==> src/rtl/mastermind_game.sv <==
// Two-player Mastermind controller: secret code entry, guess rounds with LED feedback, match scoring.
// Optional MASTERMIND_REVEAL_CODE_EN: at round end, show the secret code when the codemaker won.
module mastermind_game #(
    parameter int unsigned SHOW_CYCLES = 4,
    parameter int unsigned WIN_SCORE   = 2,
    parameter int unsigned MAX_GUESSES = 3
) (
    input  logic       clk,
    input  logic       rst,
    input  logic       enterA,
    input  logic       enterB,
    input  logic [2:0] letterIn,
    output logic [7:0] LEDX,
    output logic [6:0] SSD3,
    output logic [6:0] SSD2,
    output logic [6:0] SSD1,
    output logic [6:0] SSD0
);

    localparam int unsigned CntW   = (SHOW_CYCLES > 1) ? $clog2(SHOW_CYCLES) : 1;
    localparam int unsigned ScoreW = $clog2(WIN_SCORE + 1);
    localparam int unsigned LifeW  = $clog2(MAX_GUESSES + 1);

    localparam logic [6:0] GlyA     = 7'b0001000;
    localparam logic [6:0] GlyC     = 7'b1000110;
    localparam logic [6:0] GlyE     = 7'b0000110;
    localparam logic [6:0] GlyF     = 7'b0001110;
    localparam logic [6:0] GlyH     = 7'b0001001;
    localparam logic [6:0] GlyL     = 7'b1000111;
    localparam logic [6:0] GlyP     = 7'b0001100;
    localparam logic [6:0] GlyU     = 7'b1000001;
    localparam logic [6:0] GlyDash  = 7'b0111111;
    localparam logic [6:0] GlyBlank = 7'b1111111;
    localparam logic [6:0] GlyB     = 7'b0000011;
    localparam logic [6:0] Dig0     = 7'b1000000;
    localparam logic [6:0] Dig1     = 7'b1111001;
    localparam logic [6:0] Dig2     = 7'b0100100;

    typedef enum logic [2:0] {
        StIdle,
        StCode,
        StGuess,
        StShow,
        StRoundEnd,
        StOver
    } state_e;

    state_e state_q, state_d;

    logic              enter_a_q, enter_b_q;
    logic              press_a, press_b, any_press;
    logic              maker_press, breaker_press;
    logic              maker_q;     // 0: player A is codemaker, 1: player B
    logic              winner_q;    // winner of the last round, same encoding
    logic [1:0]        idx_q;
    logic [2:0]        code_q  [4];
    logic [2:0]        guess_q [4];
    logic [LifeW-1:0]  lives_q;
    logic [CntW-1:0]   cnt_q;
    logic [ScoreW-1:0] score_a_q, score_b_q;

    logic [3:0]  exact, partial;
    logic        all_exact, last_life, hold_done, score_max, round_over, round_winner;
    logic [7:0]  led_d;
    logic [6:0]  disp_d [4];
    logic [27:0] score_disp;

    function automatic logic [6:0] letter_glyph(input logic [2:0] l);
        logic [6:0] g;
        case (l)
            3'd0:    g = GlyA;
            3'd1:    g = GlyC;
            3'd2:    g = GlyE;
            3'd3:    g = GlyF;
            3'd4:    g = GlyH;
            3'd5:    g = GlyL;
            3'd6:    g = GlyP;
            default: g = GlyU;
        endcase
        return g;
    endfunction

    function automatic logic [6:0] digit_glyph(input logic [ScoreW-1:0] s);
        logic [6:0] g;
        if (s == ScoreW'(0))      g = Dig0;
        else if (s == ScoreW'(1)) g = Dig1;
        else if (s == ScoreW'(2)) g = Dig2;
        else                      g = GlyDash;
        return g;
    endfunction

    always_comb begin
        press_a       = enterA & ~enter_a_q;
        press_b       = enterB & ~enter_b_q;
        any_press     = press_a | press_b;
        maker_press   = maker_q ? press_b : press_a;
        breaker_press = maker_q ? press_a : press_b;
    end

    // Feedback is purely combinational on the stored slots so SHOW needs no extra cycle.
    always_comb begin
        exact   = '0;
        partial = '0;
        for (int i = 0; i < 4; i++) begin
            exact[i] = (guess_q[i] == code_q[i]);
        end
        for (int i = 0; i < 4; i++) begin
            for (int j = 0; j < 4; j++) begin
                if (!exact[i] && !exact[j] && (guess_q[i] == code_q[j])) begin
                    partial[i] = 1'b1;
                end
            end
        end
    end

    always_comb begin
        all_exact    = &exact;
        last_life    = (lives_q == LifeW'(1));
        hold_done    = (cnt_q == CntW'(SHOW_CYCLES - 1));
        score_max    = (score_a_q == ScoreW'(WIN_SCORE)) || (score_b_q == ScoreW'(WIN_SCORE));
        round_over   = all_exact || last_life;
        round_winner = all_exact ? ~maker_q : maker_q;
        score_disp   = {GlyA, digit_glyph(score_a_q), GlyB, digit_glyph(score_b_q)};
    end

    always_ff @(posedge clk) begin
        if (rst) begin
            state_q <= StIdle;
        end else begin
            state_q <= state_d;
        end
    end

    always_comb begin
        state_d = state_q;
        unique case (state_q)
            StIdle:     if (any_press) state_d = StCode;
            StCode:     if (maker_press && (idx_q == 2'd3)) state_d = StGuess;
            StGuess:    if (breaker_press && (idx_q == 2'd3)) state_d = StShow;
            StShow:     if (hold_done) state_d = round_over ? StRoundEnd : StGuess;
            StRoundEnd: if (hold_done) state_d = score_max ? StOver : StCode;
            StOver:     if (any_press) state_d = StIdle;
            default:    state_d = StIdle;
        endcase
    end

    always_ff @(posedge clk) begin
        if (rst) begin
            enter_a_q <= 1'b0;
            enter_b_q <= 1'b0;
            maker_q   <= 1'b0;
            winner_q  <= 1'b0;
            idx_q     <= '0;
            lives_q   <= '0;
            cnt_q     <= '0;
            score_a_q <= '0;
            score_b_q <= '0;
            for (int k = 0; k < 4; k++) begin
                code_q[k]  <= '0;
                guess_q[k] <= '0;
            end
        end else begin
            enter_a_q <= enterA;
            enter_b_q <= enterB;
            unique case (state_q)
                StIdle: begin
                    if (any_press) begin
                        maker_q <= ~press_a;
                        idx_q   <= '0;
                    end
                end
                StCode: begin
                    if (maker_press) begin
                        code_q[idx_q] <= letterIn;
                        idx_q         <= idx_q + 2'd1;
                        if (idx_q == 2'd3) lives_q <= LifeW'(MAX_GUESSES);
                    end
                end
                StGuess: begin
                    cnt_q <= '0;
                    if (breaker_press) begin
                        guess_q[idx_q] <= letterIn;
                        idx_q          <= idx_q + 2'd1;
                    end
                end
                StShow: begin
                    if (hold_done) begin
                        cnt_q <= '0;
                        if (!all_exact) lives_q <= lives_q - 1'b1;
                        if (round_over) begin
                            winner_q <= round_winner;
                            if (!round_winner && (score_a_q != ScoreW'(WIN_SCORE))) begin
                                score_a_q <= score_a_q + 1'b1;
                            end
                            if (round_winner && (score_b_q != ScoreW'(WIN_SCORE))) begin
                                score_b_q <= score_b_q + 1'b1;
                            end
                        end else begin
                            for (int k = 0; k < 4; k++) guess_q[k] <= '0;
                        end
                    end else begin
                        cnt_q <= cnt_q + 1'b1;
                    end
                end
                StRoundEnd: begin
                    if (hold_done) begin
                        cnt_q <= '0;
                        if (!score_max) begin
                            maker_q <= ~maker_q;
                            idx_q   <= '0;
                            for (int k = 0; k < 4; k++) begin
                                code_q[k]  <= '0;
                                guess_q[k] <= '0;
                            end
                        end
                    end else begin
                        cnt_q <= cnt_q + 1'b1;
                    end
                end
                StOver: begin
                    if (any_press) begin
                        score_a_q <= '0;
                        score_b_q <= '0;
                    end
                end
                default: ;
            endcase
        end
    end

    always_comb begin
        led_d = '0;
        for (int k = 0; k < 4; k++) disp_d[k] = GlyBlank;
        unique case (state_q)
            StIdle: begin
                {disp_d[0], disp_d[1], disp_d[2], disp_d[3]} = score_disp;
            end
            StCode: begin
                for (int k = 0; k < 4; k++) begin
                    if (2'(k) < idx_q) disp_d[k] = GlyDash;
                end
            end
            StGuess: begin
                led_d[2:0] = 3'((4'd1 << lives_q) - 4'd1);
                for (int k = 0; k < 4; k++) begin
                    if (2'(k) < idx_q) disp_d[k] = letter_glyph(guess_q[k]);
                end
            end
            StShow: begin
                led_d = {exact, partial};
                for (int k = 0; k < 4; k++) disp_d[k] = letter_glyph(guess_q[k]);
            end
            StRoundEnd: begin
                led_d = 8'hFF;
`ifdef MASTERMIND_REVEAL_CODE_EN
                if (winner_q == maker_q) begin
                    for (int k = 0; k < 4; k++) disp_d[k] = letter_glyph(code_q[k]);
                end else begin
                    {disp_d[0], disp_d[1], disp_d[2], disp_d[3]} = score_disp;
                end
`else
                {disp_d[0], disp_d[1], disp_d[2], disp_d[3]} = score_disp;
`endif
            end
            StOver: begin
                led_d     = 8'hAA;
                disp_d[0] = GlyDash;
                disp_d[1] = (score_a_q == ScoreW'(WIN_SCORE)) ? GlyA : GlyB;
                disp_d[2] = GlyDash;
                disp_d[3] = GlyDash;
            end
            default: ;
        endcase
    end

    always_ff @(posedge clk) begin
        if (rst) begin
            LEDX <= '0;
            SSD3 <= GlyA;
            SSD2 <= Dig0;
            SSD1 <= GlyB;
            SSD0 <= Dig0;
        end else begin
            LEDX <= led_d;
            SSD3 <= disp_d[0];
            SSD2 <= disp_d[1];
            SSD1 <= disp_d[2];
            SSD0 <= disp_d[3];
        end
    end

endmodule

==> config.mk <==
export PLATFORM = asap7
export DESIGN_NAME = mastermind_game
export DESIGN_NICKNAME = d
export VERILOG_FILES = /design/src/rtl/mastermind_game.sv
export SDC_FILE = /design/constraint.sdc
export NUM_CORES = 1
export LEC_CHECK = 0
export BUFFER_PORTS_ARGS = -buffer_cell BUFx2_ASAP7_75t_R
export CORE_MARGIN = 1
export CORE_UTILIZATION = 40
export CORNER = WC
export DETAILED_ROUTE_END_ITERATION = 7
export GPL_TIMING_DRIVEN = 1
export PLACE_DENSITY = 0.69
export SYNTH_ARGS = -nofsm -noshare
export SYNTH_HDL_FRONTEND = slang
export SYNTH_SLANG_ARGS = --single-unit
==> constraint.sdc <==
# times in ps, capacitances in fF
create_clock -name clk -period 440 [get_ports clk]
set_input_delay 88 -clock clk [delete_from_list [all_inputs] [get_ports clk]]
set_output_delay 88 -clock clk [all_outputs]
set_load 2 [all_outputs]
Yosys cells after proc, flatten, opt, wreduce, memory -nomap -nowiden --
Memories as Yosys holds them, arrays and structs flattened. Index checks and enable logic that the tools add are counted.
Word-level totals: register bits after elaboration 52, logic and storage cells 273, output and inout bits 36, bits in writable memories 24, input bits 7, memories 2
Cells by class: mux-type cells 108, bitwise logic cells 19, equality and inequality tests 68, shift operators 1, magnitude comparators 3, add/sub/neg operators 6, reductions and logical operators 52
Memories:
- code_q | depth 4, width 3, rd ports 4, clocked after Yosys merged registers in 0, write ports 4, line 56 | logic [2:0] code_q [4];
- guess_q | depth 4, width 3, rd ports 4, clocked after Yosys merged registers in 0, write ports 4, line 57 | logic [2:0] guess_q [4];
Operators with widths (number):
- 7-bit one-hot mux with 7 select lines | 4
- 21-bit one-hot mux with 5 select lines | 1
- 7-bit 2-to-1 mux | 10
- 3-bit 2-to-1 mux | 22
- 3-bit == test | 16
- 3-bit == test (second input constant) | 14
- 1-bit 2-to-1 mux | 40
- 2-bit 2-to-1 mux | 18
- 2-bit inequality test (second input constant) | 16
- 3-bit by 2-bit == test with 1-bit output (second input constant) | 10
- 1-bit logical AND | 22
- 7-bit one-hot mux with 3 select lines | 1
- 3-bit one-hot mux with 6 select lines | 1
- 2-bit one-hot mux with 2 select lines | 4
- 3-bit by 1-bit == test with 1-bit output (second input constant) | 5
- 3-bit zero test | 5
- 5-bit one-hot mux with 3 select lines | 1
- 5-bit AND reduction | 3
- 1-bit OR | 13
- 3-bit one-hot mux with 4 select lines | 1
- 6-bit AND reduction | 2
- 5-bit 2-to-1 mux | 2
- 2-bit by 1-bit adder with 2-bit output (second input constant) | 4
- 2-bit == test (second input constant) | 4
- 19 further kinds | 38

Depth between registers and ports, before layout --
Gate-level depths: netlist (run 1). An unclocked memory read counts as a cell.
depth after elaboration 12, mapped depth 10, gate-level depth less buffers 7

Worst setup path before layout (run 1) --
OpenSTA, ideal clock, no wires.
path type register to register, start point memory code_q[3][0], end point memory guess_q[0][0], required time 412.4 ps, arrival 461.6 ps, path buffers 2, slack -49.2 ps, clock period less this slack 489.2 ps, cell stages (with the launch flop) 9, setup time 27.6 ps, path through DFFHQNx1 > XOR2x1 > OR3x1 > OR4x1 > AND3x1 > AOI21x1 > BUFx3 > AO32x1 > BUFx2
RTL lines (line):
- start: declaration | 56
- end: declaration | 57

==> results of run 1 <==
==> per-layer routing <==
layer  up-vias  track usage
M5           0       0.0215
M6           0            0
M1        2006            -
M4          44       0.0229
M7           -            0
M2        2718        0.175
M3         295        0.169
==> cell type report <==
| type | instances | area (um2) | area share |
|---|---|---|---|
| Inverter | 71 | 3.13 | 0.0398 |
| Clock buffer | 14 | 1.68 | 0.0213 |
| Clock inverter | 2 | 0.175 | 0.00222 |
| Multi-Input combinational cell | 341 | 38.1 | 0.484 |
| Tap cell | 94 | 2.74 | 0.0348 |
| Sequential cell | 74 | 21.6 | 0.274 |
| Timing Repair Buffer | 148 | 11.4 | 0.144 |
==> path summary, 6_finish.rpt <==
path	start	end	slack, ps
setup reg to reg	guess_q[1][0]$_SDFFCE_PN0P_	guess_q[3][2]$_SDFFCE_PN0P_	-15
hold reg to reg	score_a_q[1]$_SDFFE_PP0P_	SSD2[5]$_SDFF_PP0_	113
setup / recovery	guess_q[1][0]$_SDFFCE_PN0P_	guess_q[3][2]$_SDFFCE_PN0P_	-15
hold / removal	letterIn[1]	code_q[0][1]$_SDFFCE_PN0P_	41
==> worst reg2reg max path, stage by stage (launching register included) <==
cell	delay, ps
DFFHQNx1	95
XOR2x1	50
OR3x1	53
OR4x1	79
AND3x1	38
AOI21x1	23
BUFx6f	34
AND3x1	41
AO21x1	25
==> kinds of logic after synthesis <==
family                    Yosys count
and+or+nand+nor                   166
xor gates and xnor gates           54
buffers and inverters             122
DFF                                74
AOI/OAI and AO/OA                 121
==> state kept, by name (all words and copies together), names as in the netlist <==
| name | cells |
|---|---|
| code_q | 12 |
| state_q | 3 |
| maker_q | 1 |
| SSD2 | 7 |
| SSD3 | 6 |
| SSD1 | 6 |
| cnt_q | 2 |
| enter_a_q | 1 |
| score_a_q | 2 |
| lives_q | 2 |
| SSD0 | 7 |
| guess_q | 12 |
| enter_b_q | 1 |
| idx_q | 2 |
| LEDX | 8 |
| score_b_q | 2 |
==> Yosys cell counts <==
master | count | area, um2
OA211x2 | 11 | 1.28
DFFHQNx1 | 74 | 21.6
BUFx6f | 15 | 2.19
NOR2x1 | 28 | 2.45
AND4x1 | 16 | 1.63
OR3x2 | 2 | 0.204
INVx1 | 71 | 3.11
BUFx3 | 3 | 0.262
NAND2x1 | 28 | 2.45
XNOR2x2 | 41 | 6.58
BUFx2 | 32 | 2.33
XOR2x1 | 2 | 0.350
AND4x2 | 3 | 0.350
OR2x2 | 5 | 0.437
AO32x1 | 19 | 2.22
NOR3x1 | 4 | 0.642
XOR2x2 | 11 | 1.76
AOI21x1 | 16 | 1.87
OR5x1 | 1 | 0.117
AND3x1 | 31 | 2.71
AO221x1 | 4 | 0.583
AO21x2 | 1 | 0.102
AOI211x1 | 3 | 0.525
BUFx4f | 1 | 0.117
AND5x1 | 4 | 0.467
AO22x1 | 6 | 0.787
OAI21x1 | 9 | 1.05
OA21x2 | 27 | 2.76
AO21x1 | 23 | 2.01
AND2x2 | 23 | 2.01
OA31x2 | 1 | 0.219
OR4x1 | 3 | 0.306
OR3x1 | 18 | 1.57
OA22x2 | 1 | 0.146
==> power groups by stage <==
stage          clock (mW)  combinational, mW  sequential, mW
2_1_floorplan           0              0.210           0.226
3_3_place_gp            0              0.280           0.226
3_5_place_dp            0              0.281           0.226
4_1_cts             0.113              0.290           0.219
5_1_grt             0.117              0.308           0.221
6_report            0.111              0.294           0.219
==> repair_timing <==
action                                  in CTS  in global routing
endpoints found under the setup margin      20                 35
gates cloned                                 0                  0
setup buffers                                6                  3
resized for setup                            8                 16
pin swaps                                   20                 12
==> results.py, run 1 <==
metrics = {
    "power_and_ir_drop": {
        "combPwrFrac": 0.471,
        "p_seq_frac": 0.351,
        "p_leak_nw": 1130,
        "powerDensity_nw_per_um2": 7930,
        "p_switching_mw": 0.214,
        "clock_power_share": 0.178,
        "power.internal_mw": 0.410,
        "sw_frac_of_total": 0.342,
        "vdd_drop_max_uv": 1940,
        "finalPower_mw": 0.625,
    },
    "min_path": {
        "hold_depth": 2,
        "holdCritPathClass": "input pin to flip-flop",
    },
    "yosys": {
        "synth_seq_cells": 74,
        "synth_compound_area_frac": 0.202,
        "yosys.area_share.simple": 0.229,
        "synth_comb_area_leader": "simple AND/OR/NAND/NOR gates",
        "synthAdderAreaFrac": 0,
        "yosys_warnings": 1,
        "synth_area_per_cell_um2": 0.125,
        "syn-num-nets": 544,
        "synth_seq_area_share": 0.321,
        "synthesis.area_um2": 67.2,
        "synthCells": 537,
        "synthXorXnorAreaFrac": 0.129,
        "synth.distinct_cells": 34,
    },
    "setup_path": {
        "crit_type": "flip-flop to flip-flop",
        "crit_family": "simple AND/OR/NAND/NOR gates",
        "crit_cells": 8,
        "crit_path_max_incr_delay_ps": 95,
        "cp_slowest_cell": "DFFHQNx1",
        "worstPathCellList": "XOR2x1, OR3x1, OR4x1, AND3x1, AOI21x1, BUFx6f, AND3x1, AO21x1",
        "required_ps": 515,
        "rr_worst_depth": 8,
        "crit_fanout": 12,
        "timing.critical_path.buf_inv": 1,
        "endpoint_kind": "flip-flop",
        "worstPathArrival_ps": 530,
        "cp-start-kind": "flip-flop",
        "path_common_cell": "AND3x1",
    },
    "timing": {
        "slew_violations": 0,
        "skew_ps": 6.83,
        "maxSlewHeadroom": 0.537,
        "fin_hold_ws_ps": 40.8,
        "min_period_ps": 455,
        "setup_viol": 8,
        "worst_pin_slew_ps": 148,
        "setup_ws_ps": -14.9,
        "max_freq_mhz": 2200,
        "hold_viol": 0,
        "rsz0062_at_grt": "true",
        "finalCritPeriodShare": 1.03,
        "setup_tns_ps": -93.6,
    },
    "clocking": {
        "clkSinkCount": 74,
        "cts_buffer_depth": 2,
        "cts_hold_buffers": 0,
        "root_buffer": "BUFx4",
        "htree_levels": 3,
        "path_clk_slew_ps": 36,
        "clk_latency_ps": 95,
        "cts_inserted_buffers": 9,
        "tritoncts": "built",
    },
    "place": {
        "place_congestion": 0.567,
        "dp_hpwl_mm": 1.15,
        "post-place-ws_ps": -13.8,
        "io_buffers": 42,
        "postPlaceCellArea_um2": 75.4,
        "placed_cells": 719,
    },
    "detailed_routing": {
        "drt_iter0_drc": 65,
        "wire_per_inst_um": 1.94,
        "firstDrtPassIters": 4,
        "highest_layer": "M5",
        "m4_wirelength_um": 134,
        "wl_m2_um": 536,
        "drc_errors": 0,
        "vias": 5063,
        "drtAntennaViolNets": 0,
        "dr_wl_m3_um": 737,
        "routed_via_density": 6.81,
        "drt-total-wl_mm": 1.45,
    },
    "global_route": {
        "grt_overflow_total": 0,
        "grt_pass1_wl_mm": 2.30,
        "grt_usage": 0.0803,
        "grt_max_degree": 19,
        "grt_pass1_vias": 4738,
    },
    "flow_run": {
        "cap_violations": 0,
    },
    "layout": {
        "final_common_cell": "BUFx2",
        "drive_gt1_frac": 0.462,
        "areaGrowthSynthToFinish_pct": 17.3,
        "fin_cells": 744,
        "diodes": 0,
        "nNetsFinal": 652,
        "final_cell_area_um2": 78.8,
        "fillers": 828,
        "post-route-util": 0.481,
        "layout_common_cells": "BUFx2, DFFHQNx1, INVx1",
    },
    "die": {
        "initial_core_util": 0.410,
        "rows": 47,
        "core_area_um2": 164,
        "dieHeight_um": 15.0,
        "die_area_um2": 224,
        "io_pins": 43,
        "die_w_um": 15.0,
    },
    "run_status": {
        "outcome": "finished, violations left",
        "violations": "negative setup slack",
    },
}
Note: power is estimated with default switching activity, not from simulation.
==> run 2: changes to the inputs <==
--- a/config.mk
+++ b/config.mk
@@ -6,12 +6,14 @@
 export NUM_CORES = 1
 export LEC_CHECK = 0
 export BUFFER_PORTS_ARGS = -buffer_cell BUFx2_ASAP7_75t_R
+export CELL_PAD_IN_SITES_DETAIL_PLACEMENT = 1
+export CELL_PAD_IN_SITES_GLOBAL_PLACEMENT = 1
 export CORE_MARGIN = 1
 export CORE_UTILIZATION = 40
 export CORNER = WC
 export DETAILED_ROUTE_END_ITERATION = 7
 export GPL_TIMING_DRIVEN = 1
-export PLACE_DENSITY = 0.69
+export PLACE_DENSITY = 0.84
 export SYNTH_ARGS = -nofsm -noshare
 export SYNTH_HDL_FRONTEND = slang
 export SYNTH_SLANG_ARGS = --single-unit
==> results.py, run 2 (same netlist as run 1, synthesis figures left out) <==
metrics = {
    "timing": {
        "rsz0062_at_grt": "true",
        "skew_ps": 6.79,
        "min_period_ps": 464,
        "hold_viol": 0,
        "setup_tns_ps": -253,
        "max_freq_mhz": 2150,
        "maxSlewHeadroom": 0.479,
        "setup_viol": 15,
        "finalCritPeriodShare": 1.06,
        "slew_violations": 0,
        "setup_ws_ps": -24.4,
        "worst_pin_slew_ps": 167,
    },
    "global_route": {
        "grt_pass1_vias": 5064,
        "grt_usage": 0.0889,
        "grt_pass1_wl_mm": 2.53,
        "grt_max_degree": 22,
        "grt_overflow_total": 0,
    },
    "clocking": {
        "clkSinkCount": 74,
        "path_clk_slew_ps": 37,
        "htree_levels": 3,
        "clk_latency_ps": 96,
        "cts_hold_buffers": 0,
        "cts_inserted_buffers": 9,
        "cts_buffer_depth": 2,
        "tritoncts": "built",
        "root_buffer": "BUFx4",
    },
    "power_and_ir_drop": {
        "p_leak_nw": 1130,
        "p_seq_frac": 0.346,
        "p_switching_mw": 0.214,
        "sw_frac_of_total": 0.339,
        "vdd_drop_max_uv": 1660,
        "power.internal_mw": 0.415,
        "powerDensity_nw_per_um2": 8000,
        "combPwrFrac": 0.462,
        "clock_power_share": 0.192,
    },
    "die": {
        "dieHeight_um": 15.0,
        "rows": 47,
        "initial_core_util": 0.410,
        "core_area_um2": 164,
        "die_area_um2": 224,
        "io_pins": 43,
        "die_w_um": 15.0,
    },
    "place": {
        "io_buffers": 42,
        "place_congestion": 0.590,
        "dp_hpwl_mm": 1.26,
        "postPlaceCellArea_um2": 75.2,
    },
    "detailed_routing": {
        "vias": 5138,
        "drt_iter0_drc": 137,
        "drtAntennaViolNets": 0,
        "routed_via_density": 6.90,
        "firstDrtPassIters": 4,
        "drc_errors": 0,
        "wire_per_inst_um": 2.16,
        "drt-total-wl_mm": 1.61,
    },
    "setup_path": {
        "crit_family": "simple AND/OR/NAND/NOR gates",
        "cp-start-kind": "flip-flop",
        "crit_path_max_incr_delay_ps": 91,
        "crit_type": "flip-flop to flip-flop",
        "worstPathCellList": "XOR2x2, OR3x1, OR4x1, AND3x1, AOI21x1, BUFx6f, AND3x1, AO21x1",
        "path_common_cell": "AND3x1",
        "reg2reg_setup_slack_ps": -24,
        "worstPathArrival_ps": 541,
        "rr_worst_depth": 8,
        "r2r-end": "guess_q[3][2]$_SDFFCE_PN0P_",
        "required_ps": 517,
        "endpoint_kind": "flip-flop",
        "cp_slowest_cell": "DFFHQNx1",
        "r2r_start": "guess_q[1][1]$_SDFFCE_PN0P_",
        "crit_fanout": 6,
        "timing.critical_path.buf_inv": 1,
    },
    "layout": {
        "nNetsFinal": 653,
        "layout_common_cells": "BUFx2, DFFHQNx1, INVx1",
        "areaGrowthSynthToFinish_pct": 17.2,
        "fillers": 1116,
        "diodes": 0,
        "post-route-util": 0.481,
        "reg_top3": "code_q x12, guess_q x12, LEDX x8",
        "final_common_cell": "BUFx2",
        "drive_gt1_frac": 0.458,
        "final_cell_area_um2": 78.7,
    },
    "flow_run": {
        "cap_violations": 0,
    },
    "run_status": {
        "violations": "negative setup slack",
        "outcome": "finished, violations left",
    },
    "min_path": {
        "hold_start": "letterIn[1]",
        "hold_depth": 2,
        "worstHoldEndpoint": "code_q[3][1]$_SDFFCE_PN0P_",
        "holdCritPathClass": "input pin to flip-flop",
    },
}
==> run 2: changes by cell type in the layout (fill, tap and decap cells not counted), moves of 2 or more <==
cell	change
AND2x2	+2
AND3x1	+2
AND2x4	-2
BUFx6f	+2
BUFx3	-12
BUFx2	+11
==> run 2: worst reg2reg max path: stages (launching register included) <==
cell and delay, ps:
DFFHQNx1 91, XOR2x2 52, OR3x1 55, OR4x1 79, AND3x1 39, AOI21x1 31
BUFx6f 36, AND3x1 38, AO21x1 25
==> run 2: how the worst max path moves through the flow <==
stage | startpoint | endpoint | slack [ps] | cells after the start
after floorplan | guess_q[0][0]$_SDFFCE_PN0P_ | guess_q[0][0]$_SDFFCE_PN0P_ | -48 | 9
after global placement | guess_q[0][1]$_SDFFCE_PN0P_ | score_a_q[1]$_SDFFE_PP0P_ | -8 | 7
after global routing | guess_q[3][2]$_SDFFCE_PN0P_ | guess_q[1][1]$_SDFFCE_PN0P_ | -33 | 8
after detailed placement | code_q[1][0]$_SDFFCE_PN0P_ | guess_q[1][1]$_SDFFCE_PN0P_ | -14 | 8
after CTS | guess_q[1][0]$_SDFFCE_PN0P_ | guess_q[3][2]$_SDFFCE_PN0P_ | -17 | 8
final | guess_q[1][1]$_SDFFCE_PN0P_ | guess_q[3][2]$_SDFFCE_PN0P_ | -24 | 8
==> run 2: repair_timing <==
item | in CTS | in global routing
resized for setup | 8 | 3
hold endpoints to repair | 0 | 0
pin swaps | 7 | 3
endpoints found under the setup margin | 21 | 36
setup buffers | 8 | 5
gates cloned | 0 | 0
==> run 2: area by class of cell <==
class	count	area, um2	area share
tap	94	2.74	0.0348
clock inverter	2	0.146	0.00185
timing repair buffer	149	11.4	0.145
inverter	71	3.13	0.0398
sequential	74	21.6	0.274
multi-input combinational	341	37.8	0.480
clock buffer	14	1.91	0.0243
==> run 2: layer usage <==
metal  global-route usage  wire (um)  up-vias  share of wire
M4                 0.0176        128       50          0.080
M6                      0          0        0              0
M1                      -          -     2009              -
M3                  0.193        843      269           0.52
M5                 0.0333         49        0          0.030
M2                  0.186        587     2810           0.36
M7                      0          0        -              0
==> run 2: through the flow <==
| stage | std cells | hold slack (ps) | setup WS, ps | total power [mW] |
|---|---|---|---|---|
| finish | 745 | 42.0 | -24.4 | 0.630 |
| global route | 745 | 36.0 | -33.5 | 0.651 |
| CTS | 740 | 40.4 | -17.3 | 0.627 |
| detailed placement | 716 | 120 | -13.9 | 0.505 |
| global placement | 716 | 117 | -8.04 | 0.500 |
| floorplan | 537 | 97.6 | -48.1 | 0.436 |
==> run 2: power by group through the flow <==
stage / combinational (mW) / sequential, mW / clock, mW
after global placement: 0.274 / 0.226 / 0
after global routing: 0.304 / 0.219 / 0.128
after CTS: 0.286 / 0.219 / 0.122
after floorplan: 0.210 / 0.226 / 0
after detailed placement: 0.278 / 0.227 / 0
final: 0.291 / 0.218 / 0.121
==> run 3: changes to the inputs <==
--- a/config.mk
+++ b/config.mk
@@ -9,11 +9,11 @@
 export CELL_PAD_IN_SITES_DETAIL_PLACEMENT = 1
 export CELL_PAD_IN_SITES_GLOBAL_PLACEMENT = 1
 export CORE_MARGIN = 1
-export CORE_UTILIZATION = 40
+export CORE_UTILIZATION = 43
 export CORNER = WC
 export DETAILED_ROUTE_END_ITERATION = 7
 export GPL_TIMING_DRIVEN = 1
-export PLACE_DENSITY = 0.84
+export PLACE_DENSITY = 0.89
 export SYNTH_ARGS = -nofsm -noshare
 export SYNTH_HDL_FRONTEND = slang
 export SYNTH_SLANG_ARGS = --single-unit
==> results.py, run 3 (same netlist as run 1, synthesis figures left out) <==
metrics = {
    "detailed_routing": {
        "drt-total-wl_mm": 1.67,
        "drc_errors": 0,
        "drtAntennaViolNets": 0,
        "routed_via_density": 6.99,
        "wire_per_inst_um": 2.25,
        "drt_iter0_drc": 86,
        "firstDrtPassIters": 4,
        "vias": 5186,
    },
    "clocking": {
        "tritoncts": "built",
        "htree_levels": 3,
        "cts_inserted_buffers": 9,
        "clk_latency_ps": 96,
        "cts_buffer_depth": 2,
        "cts_hold_buffers": 0,
        "path_clk_slew_ps": 38,
        "clkSinkCount": 74,
        "root_buffer": "BUFx4",
    },
    "layout": {
        "diodes": 0,
        "areaGrowthSynthToFinish_pct": 17.5,
        "nNetsFinal": 654,
        "reg_top3": "code_q x12, guess_q x12, LEDX x8",
        "final_common_cell": "BUFx2",
        "layout_common_cells": "BUFx2, DFFHQNx1, INVx1",
        "fillers": 1042,
        "drive_gt1_frac": 0.463,
        "final_cell_area_um2": 79.0,
    },
    "flow_run": {
        "cap_violations": 0,
    },
    "setup_path": {
        "worstPathArrival_ps": 533,
        "crit_fanout": 8,
        "cp-start-kind": "flip-flop",
        "endpoint_kind": "flip-flop",
        "required_ps": 513,
        "crit_type": "flip-flop to flip-flop",
        "rr_worst_depth": 7,
    },
    "place": {
        "place_congestion": 0.573,
        "postPlaceCellArea_um2": 75.0,
        "io_buffers": 42,
        "dp_hpwl_mm": 1.29,
    },
    "power_and_ir_drop": {
        "sw_frac_of_total": 0.341,
        "power.internal_mw": 0.420,
        "vdd_drop_max_uv": 2220,
        "clock_power_share": 0.194,
        "finalPower_mw": 0.639,
        "powerDensity_nw_per_um2": 8100,
        "p_seq_frac": 0.345,
        "combPwrFrac": 0.461,
        "p_leak_nw": 1140,
        "p_switching_mw": 0.218,
    },
    "timing": {
        "finalCritPeriodShare": 1.05,
        "worst_pin_slew_ps": 171,
        "setup_viol": 18,
        "max_freq_mhz": 2170,
        "slew_violations": 0,
        "min_period_ps": 461,
        "rsz0062_at_grt": "true",
        "maxSlewHeadroom": 0.466,
        "fin_hold_ws_ps": 37.3,
        "hold_viol": 0,
        "setup_ws_ps": -20.8,
        "skew_ps": 8.48,
    },
    "global_route": {
        "grt_pass1_vias": 4916,
        "grt_max_degree": 22,
        "grt_usage": 0.0959,
        "grt_overflow_total": 0,
        "grt_pass1_wl_mm": 2.52,
    },
    "min_path": {
        "hold_depth": 2,
        "holdCritPathClass": "input pin to flip-flop",
    },
    "die": {
        "io_pins": 43,
        "dieHeight_um": 14.5,
        "die_area_um2": 210,
        "die_w_um": 14.5,
        "rows": 45,
        "core_area_um2": 151,
        "initial_core_util": 0.445,
    },
    "run_status": {
        "outcome": "finished, violations left",
        "violations": "negative setup slack",
    },
}
## run 3: critical path: stages, from the launching register on
cell and delay, ps:
DFFHQNx1 90, XOR2x2 51, OR3x2 59, OR4x1 76
AND3x1 37, AOI21x1 44, BUFx6f 43, AO32x1 37
## run 3: timing repair
| action | CTS | global route |
|---|---|---|
| setup endpoints to repair | 30 | 32 |
| gates resized for setup | 11 | 15 |
| pin swaps | 25 | 17 |
| setup buffers | 10 | 5 |
## run 3: metal layers
metal	GRT usage	part of all wire	routed length (um)
M4	0.0253	0.094	157
M6	0	0	0
M3	0.217	0.55	912
M5	0.0263	0.023	38
M2	0.192	0.34	560
M7	0	0	0
## run 3: cell type report
| type | count | area (um2) | share of cell area |
|---|---|---|---|
| Timing Repair Buffer | 150 | 11.4 | 0.145 |
| Inverter | 71 | 3.12 | 0.0395 |
| Clock buffer | 14 | 1.95 | 0.0247 |
| Multi-Input combinational cell | 341 | 38.1 | 0.482 |
| Sequential cell | 74 | 21.6 | 0.273 |
| Clock inverter | 2 | 0.146 | 0.00185 |
| Tap cell | 90 | 2.62 | 0.0332 |
## run 3: worst paths after layout
path | from | to | slack [ps]
worst max-delay path | code_q[0][0]$_SDFFCE_PN0P_ | guess_q[2][0]$_SDFFCE_PN0P_ | -21
worst min-delay path | letterIn[1] | code_q[0][1]$_SDFFCE_PN0P_ | 37
worst min register to register | score_a_q[1]$_SDFFE_PP0P_ | SSD2[5]$_SDFF_PP0_ | 118
worst max register to register | code_q[0][0]$_SDFFCE_PN0P_ | guess_q[2][0]$_SDFFCE_PN0P_ | -21
## run 3: metrics by stage
step / utilization / worst slack (ps) / cells / TNS (ps)
after floorplan: - / -48.1 / 537 / -641
after global placement: 0.497 / -10.5 / 711 / -63.7
after detailed placement: 0.497 / -16.2 / 711 / -271
after CTS: 0.517 / -14.0 / 737 / -133
after global routing: 0.523 / -27.4 / 742 / -409
final: 0.523 / -20.8 / 742 / -238
## run 3: power by group through the flow
stage                     Sequential, mW  Combinational [mW]  Clock [mW]
after floorplan                    0.226               0.210           0
after global placement             0.227               0.274           0
after global routing               0.222               0.306       0.129
after detailed placement           0.228               0.278           0
final                              0.221               0.295       0.124
after CTS                          0.221               0.284       0.124
